[src/rtl/pc_seq_if.sv]
// Bus bundle between the control unit / ALU flags (master) and the PC sequencer (slave).
interface pc_seq_if #(
  parameter int ADDR_WIDTH = 32
);
  // Control inputs to the sequencer
  logic                  stall;
  logic                  zeroFlag;
  logic                  branchFlag;
  logic                  branchNe;
  logic [ADDR_WIDTH-1:0] branchOffset;
  logic                  jmpFlag;
  logic [ADDR_WIDTH-1:0] jmpAddress;
  logic                  jrFlag;
  logic [ADDR_WIDTH-1:0] jrAddress;
  logic                  retFlag;
  logic                  linkFlag;

  // Sequencer outputs
  logic [ADDR_WIDTH-1:0] addr;
  logic [ADDR_WIDTH-1:0] linkAddr;
  logic                  resetControl;
  logic                  rasEmpty;
  logic                  rasOverflow;
  logic                  rasUnderflow;

  modport master (
    output stall, zeroFlag, branchFlag, branchNe, branchOffset,
           jmpFlag, jmpAddress, jrFlag, jrAddress, retFlag, linkFlag,
    input  addr, linkAddr, resetControl, rasEmpty, rasOverflow, rasUnderflow
  );

  modport slave (
    input  stall, zeroFlag, branchFlag, branchNe, branchOffset,
           jmpFlag, jmpAddress, jrFlag, jrAddress, retFlag, linkFlag,
    output addr, linkAddr, resetControl, rasEmpty, rasOverflow, rasUnderflow
  );
endinterface

[src/rtl/pc_seq.sv]
// Program-counter sequencer: reset hold-off, stall, branches, jumps,
// jump-register and a circular return-address stack for jal / jr $ra pairs.
module pc_seq #(
  parameter int                    ADDR_WIDTH  = 32,
  parameter logic [ADDR_WIDTH-1:0] RESET_ADDR  = '0,
  parameter int                    INSTR_BYTES = 4,
  parameter int                    RESET_HOLD  = 2,
  parameter int                    RAS_DEPTH   = 4
) (
  input logic     Clk,
  input logic     Reset,
  pc_seq_if.slave bus
);

  localparam int PTR_W  = $clog2(RAS_DEPTH);
  localparam int CNT_W  = $clog2(RAS_DEPTH + 1);
  localparam int HOLD_W = (RESET_HOLD > 1) ? $clog2(RESET_HOLD) : 1;

  localparam logic [ADDR_WIDTH-1:0] STEP       = ADDR_WIDTH'(INSTR_BYTES);
  localparam logic [ADDR_WIDTH-1:0] ALIGN_MASK = ~(STEP - ADDR_WIDTH'(1));
  localparam logic [PTR_W-1:0]      LAST_IDX   = PTR_W'(RAS_DEPTH - 1);
  localparam logic [PTR_W-1:0]      PTR_ONE    = PTR_W'(1);
  localparam logic [CNT_W-1:0]      CNT_FULL   = CNT_W'(RAS_DEPTH);
  localparam logic [CNT_W-1:0]      CNT_ONE    = CNT_W'(1);
  localparam logic [HOLD_W-1:0]     HOLD_LAST  = HOLD_W'(RESET_HOLD - 1);
  localparam logic [HOLD_W-1:0]     HOLD_ONE   = HOLD_W'(1);

  localparam logic [0:0] ST_HOLD = 1'b0;
  localparam logic [0:0] ST_RUN  = 1'b1;

  // Sequencer state
  logic [0:0]            state_reg;
  logic [HOLD_W-1:0]     hold_cnt_reg;
  logic                  rc_reg;
  logic [ADDR_WIDTH-1:0] addr_reg;
  logic [ADDR_WIDTH-1:0] addr_next;

  // Return-address stack: wr_ptr is the next free slot, top is one below it
  logic [ADDR_WIDTH-1:0] ras_mem [RAS_DEPTH];
  logic [PTR_W-1:0]      wr_ptr_reg;
  logic [PTR_W-1:0]      wr_ptr_next;
  logic [CNT_W-1:0]      cnt_reg;
  logic [CNT_W-1:0]      cnt_next;
  logic                  ovf_reg;
  logic                  unf_reg;

  // Decode helpers
  logic                  run_en;
  logic                  ras_empty;
  logic [PTR_W-1:0]      top_ptr;
  logic [ADDR_WIDTH-1:0] top_val;
  logic [ADDR_WIDTH-1:0] link_addr;
  logic                  taken;
  logic [ADDR_WIDTH-1:0] target;
  logic                  pop;
  logic                  push;
  logic                  push_we;
  logic                  underflow_evt;
  logic                  overflow_evt;
  logic [PTR_W-1:0]      ptr_pop;
  logic [CNT_W-1:0]      cnt_pop;

  // The PC only moves once resetControl has been seen low, so the first
  // fetch-address change lands on the edge after resetControl falls.
  assign run_en    = (state_reg == ST_RUN) && !rc_reg && !bus.stall;
  assign ras_empty = (cnt_reg == '0);
  assign top_ptr   = (wr_ptr_reg == '0) ? LAST_IDX : (wr_ptr_reg - PTR_ONE);
  assign top_val   = ras_mem[top_ptr];
  assign link_addr = addr_reg + STEP;
  assign taken     = bus.branchFlag & (bus.zeroFlag ^ bus.branchNe);

  assign pop           = run_en && bus.retFlag && !ras_empty;
  assign underflow_evt = run_en && bus.retFlag && ras_empty;
  assign push          = run_en && bus.linkFlag;
  assign push_we       = push && !Reset;

  // Select the redirect target; first matching source wins
  always_comb begin
    target = link_addr;
    if (bus.retFlag) begin
      target = ras_empty ? bus.jrAddress : top_val;
    end else if (bus.jrFlag) begin
      target = bus.jrAddress;
    end else if (bus.jmpFlag) begin
      target = bus.jmpAddress;
    end else if (taken) begin
      target = link_addr + bus.branchOffset;
    end
  end

  // Next fetch address: aligned target when running, otherwise hold
  always_comb begin
    addr_next = addr_reg;
    if (run_en) begin
      addr_next = target & ALIGN_MASK;
    end
  end

  // Stack bookkeeping: pop first, then push, so ret+link replaces the top
  always_comb begin
    ptr_pop      = wr_ptr_reg;
    cnt_pop      = cnt_reg;
    overflow_evt = 1'b0;
    if (pop) begin
      ptr_pop = top_ptr;
      cnt_pop = cnt_reg - CNT_ONE;
    end
    wr_ptr_next = ptr_pop;
    cnt_next    = cnt_pop;
    if (push) begin
      wr_ptr_next = (ptr_pop == LAST_IDX) ? '0 : (ptr_pop + PTR_ONE);
      if (cnt_pop == CNT_FULL) begin
        // Full: the free slot coincides with the oldest entry, which is dropped
        overflow_evt = 1'b1;
      end else begin
        cnt_next = cnt_pop + CNT_ONE;
      end
    end
  end

  // Stack storage write; contents need no reset because the count is flushed
  always_ff @(posedge Clk) begin
    if (push_we) begin
      ras_mem[ptr_pop] <= link_addr;
    end
  end

  // Hold-off FSM, fetch address, stack pointers and sticky flags
  always_ff @(posedge Clk) begin
    if (Reset) begin
      state_reg    <= ST_HOLD;
      hold_cnt_reg <= '0;
      rc_reg       <= 1'b1;
      addr_reg     <= RESET_ADDR;
      wr_ptr_reg   <= '0;
      cnt_reg      <= '0;
      ovf_reg      <= 1'b0;
      unf_reg      <= 1'b0;
    end else begin
      rc_reg <= (state_reg == ST_HOLD);
      if (state_reg == ST_HOLD) begin
        if (hold_cnt_reg == HOLD_LAST) begin
          state_reg    <= ST_RUN;
          hold_cnt_reg <= '0;
        end else begin
          hold_cnt_reg <= hold_cnt_reg + HOLD_ONE;
        end
      end
      addr_reg   <= addr_next;
      wr_ptr_reg <= wr_ptr_next;
      cnt_reg    <= cnt_next;
      ovf_reg    <= ovf_reg | overflow_evt;
      unf_reg    <= unf_reg | underflow_evt;
    end
  end

  assign bus.addr         = addr_reg;
  assign bus.linkAddr     = link_addr;
  assign bus.resetControl = rc_reg;
  assign bus.rasEmpty     = ras_empty;
  assign bus.rasOverflow  = ovf_reg;
  assign bus.rasUnderflow = unf_reg;

endmodule

[src/flat_wrapper.sv]
// flat-port wrapper written by rule: the top's interface ports become plain ports
module pc_seq_flat 
#(
  parameter int                    ADDR_WIDTH  = 32,
  parameter logic [ADDR_WIDTH-1:0] RESET_ADDR  = '0,
  parameter int                    INSTR_BYTES = 4,
  parameter int                    RESET_HOLD  = 2,
  parameter int                    RAS_DEPTH   = 4
)
  (Clk, Reset, bus_stall, bus_zeroFlag, bus_branchFlag, bus_branchNe, bus_branchOffset, bus_jmpFlag, bus_jmpAddress, bus_jrFlag, bus_jrAddress, bus_retFlag, bus_linkFlag, bus_addr, bus_linkAddr, bus_resetControl, bus_rasEmpty, bus_rasOverflow, bus_rasUnderflow);
  pc_seq_if #(.ADDR_WIDTH(ADDR_WIDTH)) bus_i ();
  input logic Clk;
  input logic Reset;
  input wire logic [$bits(bus_i.stall)-1:0] bus_stall;
  input wire logic [$bits(bus_i.zeroFlag)-1:0] bus_zeroFlag;
  input wire logic [$bits(bus_i.branchFlag)-1:0] bus_branchFlag;
  input wire logic [$bits(bus_i.branchNe)-1:0] bus_branchNe;
  input wire logic [$bits(bus_i.branchOffset)-1:0] bus_branchOffset;
  input wire logic [$bits(bus_i.jmpFlag)-1:0] bus_jmpFlag;
  input wire logic [$bits(bus_i.jmpAddress)-1:0] bus_jmpAddress;
  input wire logic [$bits(bus_i.jrFlag)-1:0] bus_jrFlag;
  input wire logic [$bits(bus_i.jrAddress)-1:0] bus_jrAddress;
  input wire logic [$bits(bus_i.retFlag)-1:0] bus_retFlag;
  input wire logic [$bits(bus_i.linkFlag)-1:0] bus_linkFlag;
  output wire logic [$bits(bus_i.addr)-1:0] bus_addr;
  output wire logic [$bits(bus_i.linkAddr)-1:0] bus_linkAddr;
  output wire logic [$bits(bus_i.resetControl)-1:0] bus_resetControl;
  output wire logic [$bits(bus_i.rasEmpty)-1:0] bus_rasEmpty;
  output wire logic [$bits(bus_i.rasOverflow)-1:0] bus_rasOverflow;
  output wire logic [$bits(bus_i.rasUnderflow)-1:0] bus_rasUnderflow;
  assign bus_i.stall = bus_stall;
  assign bus_i.zeroFlag = bus_zeroFlag;
  assign bus_i.branchFlag = bus_branchFlag;
  assign bus_i.branchNe = bus_branchNe;
  assign bus_i.branchOffset = bus_branchOffset;
  assign bus_i.jmpFlag = bus_jmpFlag;
  assign bus_i.jmpAddress = bus_jmpAddress;
  assign bus_i.jrFlag = bus_jrFlag;
  assign bus_i.jrAddress = bus_jrAddress;
  assign bus_i.retFlag = bus_retFlag;
  assign bus_i.linkFlag = bus_linkFlag;
  assign bus_addr = bus_i.addr;
  assign bus_linkAddr = bus_i.linkAddr;
  assign bus_resetControl = bus_i.resetControl;
  assign bus_rasEmpty = bus_i.rasEmpty;
  assign bus_rasOverflow = bus_i.rasOverflow;
  assign bus_rasUnderflow = bus_i.rasUnderflow;
  pc_seq #(.ADDR_WIDTH(ADDR_WIDTH), .RESET_ADDR(RESET_ADDR), .INSTR_BYTES(INSTR_BYTES), .RESET_HOLD(RESET_HOLD), .RAS_DEPTH(RAS_DEPTH)) u_core (.Clk(Clk), .Reset(Reset), .bus(bus_i));
endmodule
[config.mk]
export PLATFORM = asap7
export DESIGN_NAME = pc_seq_flat
export DESIGN_NICKNAME = d
export VERILOG_FILES = /design/src/rtl/pc_seq_if.sv /design/src/rtl/pc_seq.sv /design/src/flat_wrapper.sv
export SDC_FILE = /design/constraint.sdc
export NUM_CORES = 1
export LEC_CHECK = 0
export BUFFER_PORTS_ARGS = -buffer_cell BUFx2_ASAP7_75t_R
export CORE_ASPECT_RATIO = 0.6
export CORE_MARGIN = 0.5
export CORE_UTILIZATION = 55
export CORNER = BC
export DETAILED_ROUTE_END_ITERATION = 8
export HOLD_SLACK_MARGIN = 6.0
export PLACE_DENSITY = 0.78
export SLEW_MARGIN = 20
export SYNTH_ARGS = -nofsm -noshare
export SYNTH_HDL_FRONTEND = slang
export SYNTH_SLANG_ARGS = --single-unit
[constraint.sdc]
# times in ps, capacitances in fF
create_clock -name Clk -period 684 [get_ports Clk]
set_input_delay 68.4 -clock Clk [delete_from_list [all_inputs] [get_ports Clk]]
set_output_delay 68.4 -clock Clk [all_outputs]
set_load 10 [all_outputs]
Yosys cells after proc, flatten, opt, wreduce, memory -nomap -nowiden
Memories as Yosys holds them, arrays and structs flattened.
Cells that the tools add are included.
{ "totals": {"register_bits": 40, "in_bits": 106, "ram_bits": 128, "output_inout_bits": 68, "memories": 1, "wordCells": 55} }
{ "op_classes": {"bitwise": 5, "n_eq_ne": 2, "reduce_logical": 13, "mux": 19, "addsub": 7} }
{ "memory_table": {"columns": ["name", "words", "word_bits", "rd", "rd_clocked_by_memory_dff", "write_ports", "line_no", "rtl"], "rows": [
  ["u_core.ras_mem", 4, 32, 1, 0, 1, "pc_seq.sv:39", "logic [ADDR_WIDTH-1:0] ras_mem [RAS_DEPTH];"]
]} }
{ "op_table": {"columns": ["cell", "count"], "rows": [
  ["32-bit two-way mux", 5],
  ["32-bit by 3-bit adder with 32-bit output (second input constant)", 1],
  ["32-bit adder", 1],
  ["3-bit two-way mux", 3],
  ["2-bit two-way mux", 4],
  ["1-bit logical AND", 7],
  ["1-bit two-way mux", 7],
  ["1-bit zero test", 4],
  ["3-bit by 1-bit adder with 3-bit output (second input constant)", 1],
  ["3-bit == test (second input constant)", 1],
  ["3-bit zero test", 1],
  ["3-bit by 1-bit subtractor with 3-bit output (second input constant)", 1],
  ["2-bit by 1-bit adder with 2-bit output (second input constant)", 1],
  ["2-bit == test (second input constant)", 1],
  ["2-bit zero test", 1],
  ["1-bit OR", 2],
  ["2-bit by 1-bit subtractor with 2-bit output (second input constant)", 1],
  ["1-bit adder (second input constant)", 1],
  ["1-bit bitwise AND", 1],
  ["1-bit inverter", 1],
  ["1-bit bitwise XOR", 1]
]} }

Depth between registers and ports, before layout
Gate-level depths: netlist of run 1.
{ "logic_depth": {"ltp_word": 10, "ltp_mapped": 16, "mapped_depth_nobuf": 15} }

Least setup slack after synthesis of run 1
Ideal clock, no wire load.
{ "synth_path": {"path_kind": "reg-to-reg", "from": "register u_core.addr_reg[2] (netlist: u_core.bus.addr[2])", "to": "register u_core.addr_reg[23] (netlist: u_core.bus.addr[23])", "n_path_buf": 1, "slack_ps": 207.3, "synth_period_minus_slack_ps": 476.7, "required_ps": 673.9, "arrival_time_ps": 466.6, "path_stages_with_launch": 17, "setup_ps": 10.1, "path_cell_list": "DFFHQNx1 > BUFx2 > XOR2x2 > INVx1 > FAx1 > FAx1 > AO211x2 > AO32x1 > AO21x1 > AO21x1 > AND4x1 > OA31x2 > OA21x2 > XNOR2x2 > AO221x1 > OA211x2 > OA211x2"} }
{ "synth_via": {"elab_chain_cells": 6} }
{ "synth_lines": {"columns": ["element", "line_no", "rtl"], "rows": [
  ["start, declared", "pc_seq.sv:35", "logic [ADDR_WIDTH-1:0] addr_reg;"],
  ["start signal, assigned", "pc_seq.sv:149", "addr_reg <= addr_next;"],
  ["32-bit by 3-bit adder with 32-bit output", "pc_seq.sv:69", "assign link_addr = addr_reg + STEP;"],
  ["named net bus_linkAddr[3]", "flat_wrapper.sv:26", "output wire logic [$bits(bus_i.linkAddr)-1:0] bus_linkAddr;"],
  ["32-bit adder", "pc_seq.sv:87", "target = link_addr + bus.branchOffset;"],
  ["32-bit two-way mux", "pc_seq.sv:86", "end else if (taken) begin"],
  ["32-bit two-way mux", "pc_seq.sv:84", "end else if (bus.jmpFlag) begin"],
  ["32-bit two-way mux", "pc_seq.sv:82", "end else if (bus.jrFlag) begin"],
  ["32-bit two-way mux", "pc_seq.sv:80", "if (bus.retFlag) begin"]
]} }
The timed path passes the listed nets, and every way through them passes these cells.
A chain may end at the register's enable or synchronous reset.

Final worst setup path of run 1
{ "layout_path": {"from": "register u_core.addr_reg[2] (netlist: u_core.bus.addr[2])", "to": "output port bus_linkAddr[31]"} }
{ "layout_via": {"elab_chain_cells": 1} }
{ "layout_lines": {"columns": ["element", "line_no"], "rows": [
  ["32-bit by 3-bit adder with 32-bit output", "pc_seq.sv:69"],
  ["end, declared", "flat_wrapper.sv:26"]
]} }
No other way between the ends.

==> key figures, run 1 <==
Min path
  – HP Class: in -> reg

Timing
  – Fin crit share: 0.7363
  – Worst slew margin: 0.2665
  – Final Slew Violations: 0
  – Max Clock Skew: about 11 ps
  – Max Freq: between 1500 and 2000 MHz
  – Setup TNS: 0 ps
  – Final Hold Fails: 0
  – Worst-margin pin slew: 234.7 ps
  – RSZ-0062 raised after global routing: false
  – WHS: 28.17 ps
  – Final setup margin: 180.4 ps
  – Final setup vio count: 0
  – Tmin final: 503.6 ps

Place
  – IO Port Bufs: 163
  – Hpwl dp: 3434 um
  – RePlAce Congestion: 0.6428
  – Place WS: slightly above 200 ps

Logic synthesis
  – Ys flop type: DFFHQNx1
  – Synth top area share: 0.2498
  – Avg Cell Area, Syn: 0.1202 sq um
  – Yosys warnings: 1
  – Cells after Synth: 1554
  – Mapped cell area: between 150 and 200 sq um
  – Post-synth top cells: AO21x1, DFFHQNx1, OA21x2
  – Unique masters post-synth: 49
  – Synth area leaders: DFFHQNx1, AO21x1, OA21x2
  – Async SR Flop Fraction: 0
  – Post-synth top area cell: DFFHQNx1
  – Synthesized flop and latch total: 160
  – Top-count cell post-synth: AO21x1
  – Seq/Total Area, Yosys: 0.2498

Clock tree
  – Clock-pin slew on the worst setup and hold paths: 12 ps
  – Post-CTS setup buffer count: 0
  – Post-CTS sizing: 0
  – CTS H-tree depth: 4
  – CTS tree: done
  – Clk root buf: BUFx8
  – Clock sink total: 160
  – Num CTS Buffers: 17
  – CTS max path bufs: 2
  – Hold Buf Count CTS: 0
  – Worst-skew pair later-pin latency: around 65 ps

Route
  – Initial DRC count: ~320
  – M3 wire length: ~2100 um
  – Post-Route WL: 4811 um
  – Total iterations of the first detailed-routing run: 4
  – Wire per inst: 2.759 um
  – Post-DR vias/cell: 8.860
  – Via count of the routed design: 15451
  – DRT M2 WL: 1761 um
  – DR WL M4: just over 800 um
  – Antenna viol nets, final: 0
  – Residual DRC: 0

Finish
  – Layout cell share with drive strength beyond 1: 0.4256
  – Max reg flops: 120
  – FILL cells: 1720
  – Diodes inserted: 0
  – P&R area growth vs syn: 7.666%
  – Layout Nets: 1735

Critical path
  – Critical path data required time: 616 ps
  – CP Cell Sequence: OR4x2 -> OR3x1 -> OR5x1 -> OR3x1 -> OR2x2 -> XNOR2x2 -> BUFx2
  – Worst Setup End Kind: output pin
  – Cell mode on critical path: OR3x1
  – Crit path max-delay cell type: DFFHQNx1
  – Crit path max-delay family: simple AND/OR/NAND/NOR gates
  – Crit path kind: reg -> out
  – Worst path max stage delay: 70 ps
  – Buf+Inv Stages, Crit Path: 1
  – CP startpoint kind: register
  – Max Fanout on Critical Path: 14
  – Crit path DAT: 435 ps

Run status
  – Outcome: complete, no violations

Pwr
  – Peak supply drop: 3230 uV
  – Static leakage: around 140 nW
  – PwrDens: 5574 nW/um^2
  – Design Power: 1.121 mW

Job
  – Max-cap violation count: 0

Global route
  – Total track usage: 0.1516
  – Vias in the first global route: 13300
  – First-pass GRT wire length: 7184 um
  – Pin count of the biggest net entering global routing: 61
  – Grt total ovfl: 0

Die
  – DIE HEIGHT: roughly 15 um
  – I/O pin count: 174
  – Core area: 332.8 sq um
  – Initial core utilization: 0.5612
  – # rows: between 50 and 60
  – Die W: 24.79 um
  – DIE AREA: 378.7 sq um
-- final timing paths --
path	startpoint	to	slack [ps]	cells past startpoint
hold / removal	Reset	u_core.state_reg$_SDFF_PP0_	28	2
setup reg to reg	u_core.bus.addr[2]$_SDFFE_PP0P_	u_core.bus.addr[23]$_SDFFE_PP0P_	203	15
hold reg to reg	u_core.hold_cnt_reg$_SDFFE_PP0N_	u_core.state_reg$_SDFF_PP0_	38	1
setup / recovery	u_core.bus.addr[2]$_SDFFE_PP0P_	bus_linkAddr[31]	180	7
-- cell families after synthesis --
logic type / share of synthesized area
and+or+nand+nor: 0.2646
DFF: 0.2498
xor gates and xnor gates: 0.06362
adders and majority gates: 0.01343
other: 0.0002342
AOI/OAI and AO/OA: 0.3310
buffers and inverters: 0.07728
-- through the flow --
stage          area (sq um)  cells    util
6_report              201.1   1744  0.6042
5_1_grt               201.1   1744  0.6042
4_1_cts               200.5   1742  0.6023
3_5_place_dp          192.6   1710  0.5787
3_3_place_gp          192.6   1710  0.5787
2_1_floorplan         186.9   1557       -
-- power breakdown --
| part | leakage, nW | total [mW] | switching (mW) | internal [mW] |
|---|---|---|---|---|
| sequential | 22.3 | 0.415 | 0.0210 | 0.394 |
| combinational | 112 | 0.232 | 0.107 | 0.125 |
| clock | 7.70 | 0.474 | 0.169 | 0.306 |
| total | 141 | 1.12 | 0.296 | 0.824 |
-- layout by cell type, fill, tap and decap left out, types with 12 or more instances in the layout --
master / instances
AND4x1: 13
AO21x1: 174
OR4x1: 21
NOR2x1: 102
AOI21x1: 22
OA21x2: 149
AOI211x1: 14
BUFx2: 165
OAI21x1: 22
NOR3x1: 12
INVx1: 94
OR2x2: 28
OA211x2: 66
AND2x2: 91
OA222x2: 29
DFFHQNx1: 160
NAND2x1: 140
BUFx16f: 18
MAJx2: 16
OR3x1: 62
AND3x1: 51
XNOR2x2: 66
AO32x1: 12
-- per-layer routing --
layer / track usage / share of wire / vias to the layer above
M6: 0 / 0 / 0
M5: 0.02246 / 0.020 / 0
M1: - / - / 5630
M7: 0 / 0 / -
M4: 0.05210 / 0.17 / 123
M2: 0.3820 / 0.37 / 8318
M3: 0.2821 / 0.45 / 1380
-- worst register-to-register path, stage delays in order (launching register included) --
cell and delay, ps:
DFFHQNx1 73, XOR2x2 50, INVx1 14, FAx1 38, FAx1 47, AO211x2 26
AO32x1 20, AO21x1 22, AO21x1 19, AND4x1 32, OA31x2 29, OA21x2 17
XNOR2x2 24, AO221x1 20, OA211x2 25, OA211x2 23
-- area by class of cell --
cell class,count,area [sq um],share of cell area
tie,4,0.1750,0.0008700
clock inverter,8,0.7290,0.003625
inverter,96,4.228,0.02103
multi-input combinational,1172,125.7,0.6250
tap,104,3.033,0.01508
timing repair buffer,176,13.49,0.06706
sequential,160,46.66,0.2320
clock buffer,24,7.115,0.03538
Power figures use the tool's default switching activity.
==> run 2, diff against run 1 <==
--- a/config.mk
+++ b/config.mk
@@ -8,11 +8,11 @@
 export BUFFER_PORTS_ARGS = -buffer_cell BUFx2_ASAP7_75t_R
 export CORE_ASPECT_RATIO = 0.6
 export CORE_MARGIN = 0.5
-export CORE_UTILIZATION = 55
+export CORE_UTILIZATION = 54
 export CORNER = BC
 export DETAILED_ROUTE_END_ITERATION = 8
 export HOLD_SLACK_MARGIN = 6.0
-export PLACE_DENSITY = 0.78
+export PLACE_DENSITY = 0.79
 export SLEW_MARGIN = 20
 export SYNTH_ARGS = -nofsm -noshare
 export SYNTH_HDL_FRONTEND = slang
==> constraint.sdc (replaced) <==
# times in ps, capacitances in fF
create_clock -name Clk -period 450 [get_ports Clk]
set_input_delay 45 -clock Clk [delete_from_list [all_inputs] [get_ports Clk]]
set_output_delay 45 -clock Clk [all_outputs]
set_load 10 [all_outputs]
==> run 2 against run 1 <==
  * Clock-buffer cell count is 1 lower
  * Setup slack worse by 170 ps
  * Utilization is 0.84 points lower
  * Critical path type unchanged
  * Largest cell class unchanged
==> key figures, run 2 (same netlist as run 1, synthesis figures left out) <==
Route
  – M3 wire length: 2211 um (+3.2%)
  – Via count of the routed design: 15568 (+0.76%)
  – DRT M2 WL: 1810 um (+2.8%)
  – Residual DRC: 0 (unchanged)
  – DR WL M4: 788 um (-3.0%)
  – Total iterations of the first detailed-routing run: 4 (unchanged)
  – Post-DR vias/cell: 8.791 (-0.78%)
  – Post-Route WL: 4935 um (+2.6%)
  – Antenna viol nets, final: 0 (unchanged)
  – Wire per inst: 2.787 um (+1.0%)
  – Initial DRC count: 284 (-12%)

Global route
  – Grt total ovfl: 0 (unchanged)
  – First-pass GRT wire length: 7354 um (+2.4%)
  – Total track usage: 0.1520 (+0.0003659)
  – Pin count of the biggest net entering global routing: 45 (-26%)
  – Vias in the first global route: 13534 (+1.8%)

Timing
  – Setup TNS: 0 ps (unchanged)
  – Max Clock Skew: 11.52 ps (+0.6687 ps)
  – Max Freq: roughly 2300 MHz
  – Final setup vio count: 0 (unchanged)
  – RSZ-0062 raised after global routing: false
  – Worst slew margin: 0.3741 (+0.1076)
  – WHS: 13.49 ps (-14.68 ps)
  – Final Hold Fails: 0 (unchanged)
  – Worst-margin pin slew: 200.3 ps (-34.42 ps)
  – Fin crit share: 0.9821
  – Final Slew Violations: 0 (unchanged)
  – Tmin final: 441.9 ps

Critical path
  – R2R cell count: 16 (+1)
  – Crit path DAT: 397 ps (-38 ps)
  – Reg2reg end: u_core.bus.addr[26]$_SDFFE_PP0P_
  – Cell mode on critical path: OR3x1
  – CP startpoint kind: register
  – Reg2reg start: u_core.bus.addr[2]$_SDFFE_PP0P_
  – Worst Setup End Kind: output pin
  – Critical path data required time: 405 ps (-211 ps)
  – Crit path kind: reg -> out
  – Setup crit start: u_core.bus.addr[2]$_SDFFE_PP0P_
  – CP endpoint: bus_linkAddr[31]
  – Crit path max-delay cell type: DFFHQNx2
  – CP Cell Sequence: OR4x2 -> OR3x1 -> OR5x1 -> OR3x1 -> OR2x2 -> XNOR2x2 -> BUFx2
  – R2r setup slk: 11 ps (-191 ps)
  – Worst path max stage delay: 58 ps (-12 ps)
  – Max Fanout on Critical Path: 10 (-4)

Pwr
  – Static leakage: 144.7 nW (+2.3%)
  – Sw Ratio: 0.2631 (-0.001238)
  – PwrDens: 8605 nW/um^2 (+54%)
  – Peak supply drop: 5007 uV (+55%)
  – Clock share of power: 0.438 (+0.015)
  – Seq pwr share: 0.358 (-0.012)
  – Combinational power share: 0.204 (-0.003)
  – P_sw: 461.9 uW (+56%)
  – Pint: 1.293 mW (+57%)

Die
  – # rows: 53 (+1.9%)
  – DIE HEIGHT: 15.41 um (+0.86%)
  – Die W: 25.01 um (+0.88%)
  – I/O pin count: 174 (unchanged)
  – Initial core utilization: 0.5456 (-0.01556)
  – Core area: 342.3 sq um (+2.9%)
  – DIE AREA: 385.3 sq um (+1.7%)

Clock tree
  – Num CTS Buffers: 17 (unchanged)
  – CTS tree: done
  – Clock-pin slew on the worst setup and hold paths: 11 ps (about the same)
  – Clk root buf: BUFx8
  – Clock sink total: 160 (unchanged)
  – CTS H-tree depth: 4 (unchanged)
  – Post-CTS sizing: 0 (unchanged)
  – CTS max path bufs: 2 (unchanged)
  – Worst-skew pair later-pin latency: 64 ps (about the same)

Finish
  – FILL cells: 1759 (+2.3%)
  – Most frequent cells in the layout: AO21x1, BUFx2, DFFHQNx1
  – Max reg flops: 120 (unchanged)
  – Layout cell share with drive strength beyond 1: 0.4354 (+0.009826)
  – Layout Nets: 1760 (+1.4%)
  – Non-filler instance count after layout: 1771 (+1.5%)
  – P&R area growth vs syn: 9.203%
  – Commonest non-fill, non-tap cell in the layout: AO21x1
  – Area of the multi-input gates: 125.7 sq um (unchanged)
  – Diodes inserted: 0 (unchanged)
  – Sequential cell area: 46.67 sq um (about the same)
  – Final Util: 0.5959 (-0.008362)

Place
  – RePlAce Congestion: 0.6479 (+0.79%)
  – IO Port Bufs: 163 (unchanged)
  – Placed insts: 1738 (+1.6%)
  – Hpwl dp: 3570 um (+4.0%)

Run status
  – Outcome: complete, no violations

Min path
  – HP Class: in -> reg

Job
  – Max-cap violation count: 0 (unchanged)
[run 2: layout make-up]
cell class / instances / share of cell area
well taps: 106 / 0.01515
tie cells: 4 / 0.0008578
clock inverters: 9 / 0.005432
flip-flops and latches: 160 / 0.2288
multi-input cells: 1172 / 0.6162
repair buffers: 201 / 0.07591
clock buffers: 23 / 0.03688
inverters: 96 / 0.02080
[run 2: stage by stage]
step / worst slack (ps) / cell area (sq um) / total power [mW]
final: 8.062 / 204.0 / 1.755
after global routing: 0.8347 / 204.0 / 1.789
after CTS: 13.39 / 204.0 / 1.752
after detailed placement: 20.67 / 195.3 / 0.9979
after global placement: 22.38 / 195.3 / 0.9945
after floorplan: -2.866 / 187.0 / 0.9439
[run 2: power groups by stage]
stage	Sequential, mW	Combinational [mW]	Clock (mW)
2_1_floorplan	0.641	0.303	0
3_3_place_gp	0.645	0.350	0
3_5_place_dp	0.645	0.353	0
4_1_cts	0.629	0.355	0.768
5_1_grt	0.631	0.369	0.789
6_report	0.629	0.357	0.769
[run 2: critical path: cells and delay by family, from the launching register on]
family / cells / cell delay, ps
xor gates and xnor gates: 1 / 28
buffers and inverters: 1 / 30
DFF: 1 / 58
and+or+nand+nor: 5 / 202
[run 2: timing repair]
| action | CTS | global route |
|---|---|---|
| endpoints found under the hold margin | 1 | 0 |
| hold buffers | 1 | 0 |
| setup buffers | 0 | 0 |
[run 2: worst min path at each step]
stage                                           startpoint                                to  slack (ps)  cells after the start
after floorplan           u_core.hold_cnt_reg$_SDFFE_PP0N_       u_core.state_reg$_SDFF_PP0_          36                      1
after global placement    u_core.hold_cnt_reg$_SDFFE_PP0N_       u_core.state_reg$_SDFF_PP0_          36                      1
after detailed placement  u_core.hold_cnt_reg$_SDFFE_PP0N_       u_core.state_reg$_SDFF_PP0_          37                      1
after CTS                                bus_jrAddress[26]  u_core.bus.addr[26]$_SDFFE_PP0P_          12                      3
after global routing                     bus_jrAddress[26]  u_core.bus.addr[26]$_SDFFE_PP0P_          11                      3
final                                    bus_jrAddress[26]  u_core.bus.addr[26]$_SDFFE_PP0P_          13                      3
[run 2: layer usage]
metal | vias up | track usage | part of all wire
M1 | 5680 | - | -
M2 | 8368 | 0.3856 | 0.37
M3 | 1353 | 0.2829 | 0.45
M4 | 165 | 0.04776 | 0.16
M5 | 2 | 0.02806 | 0.025
M6 | 0 | 0 | 0.00081
M7 | - | 0 | 0
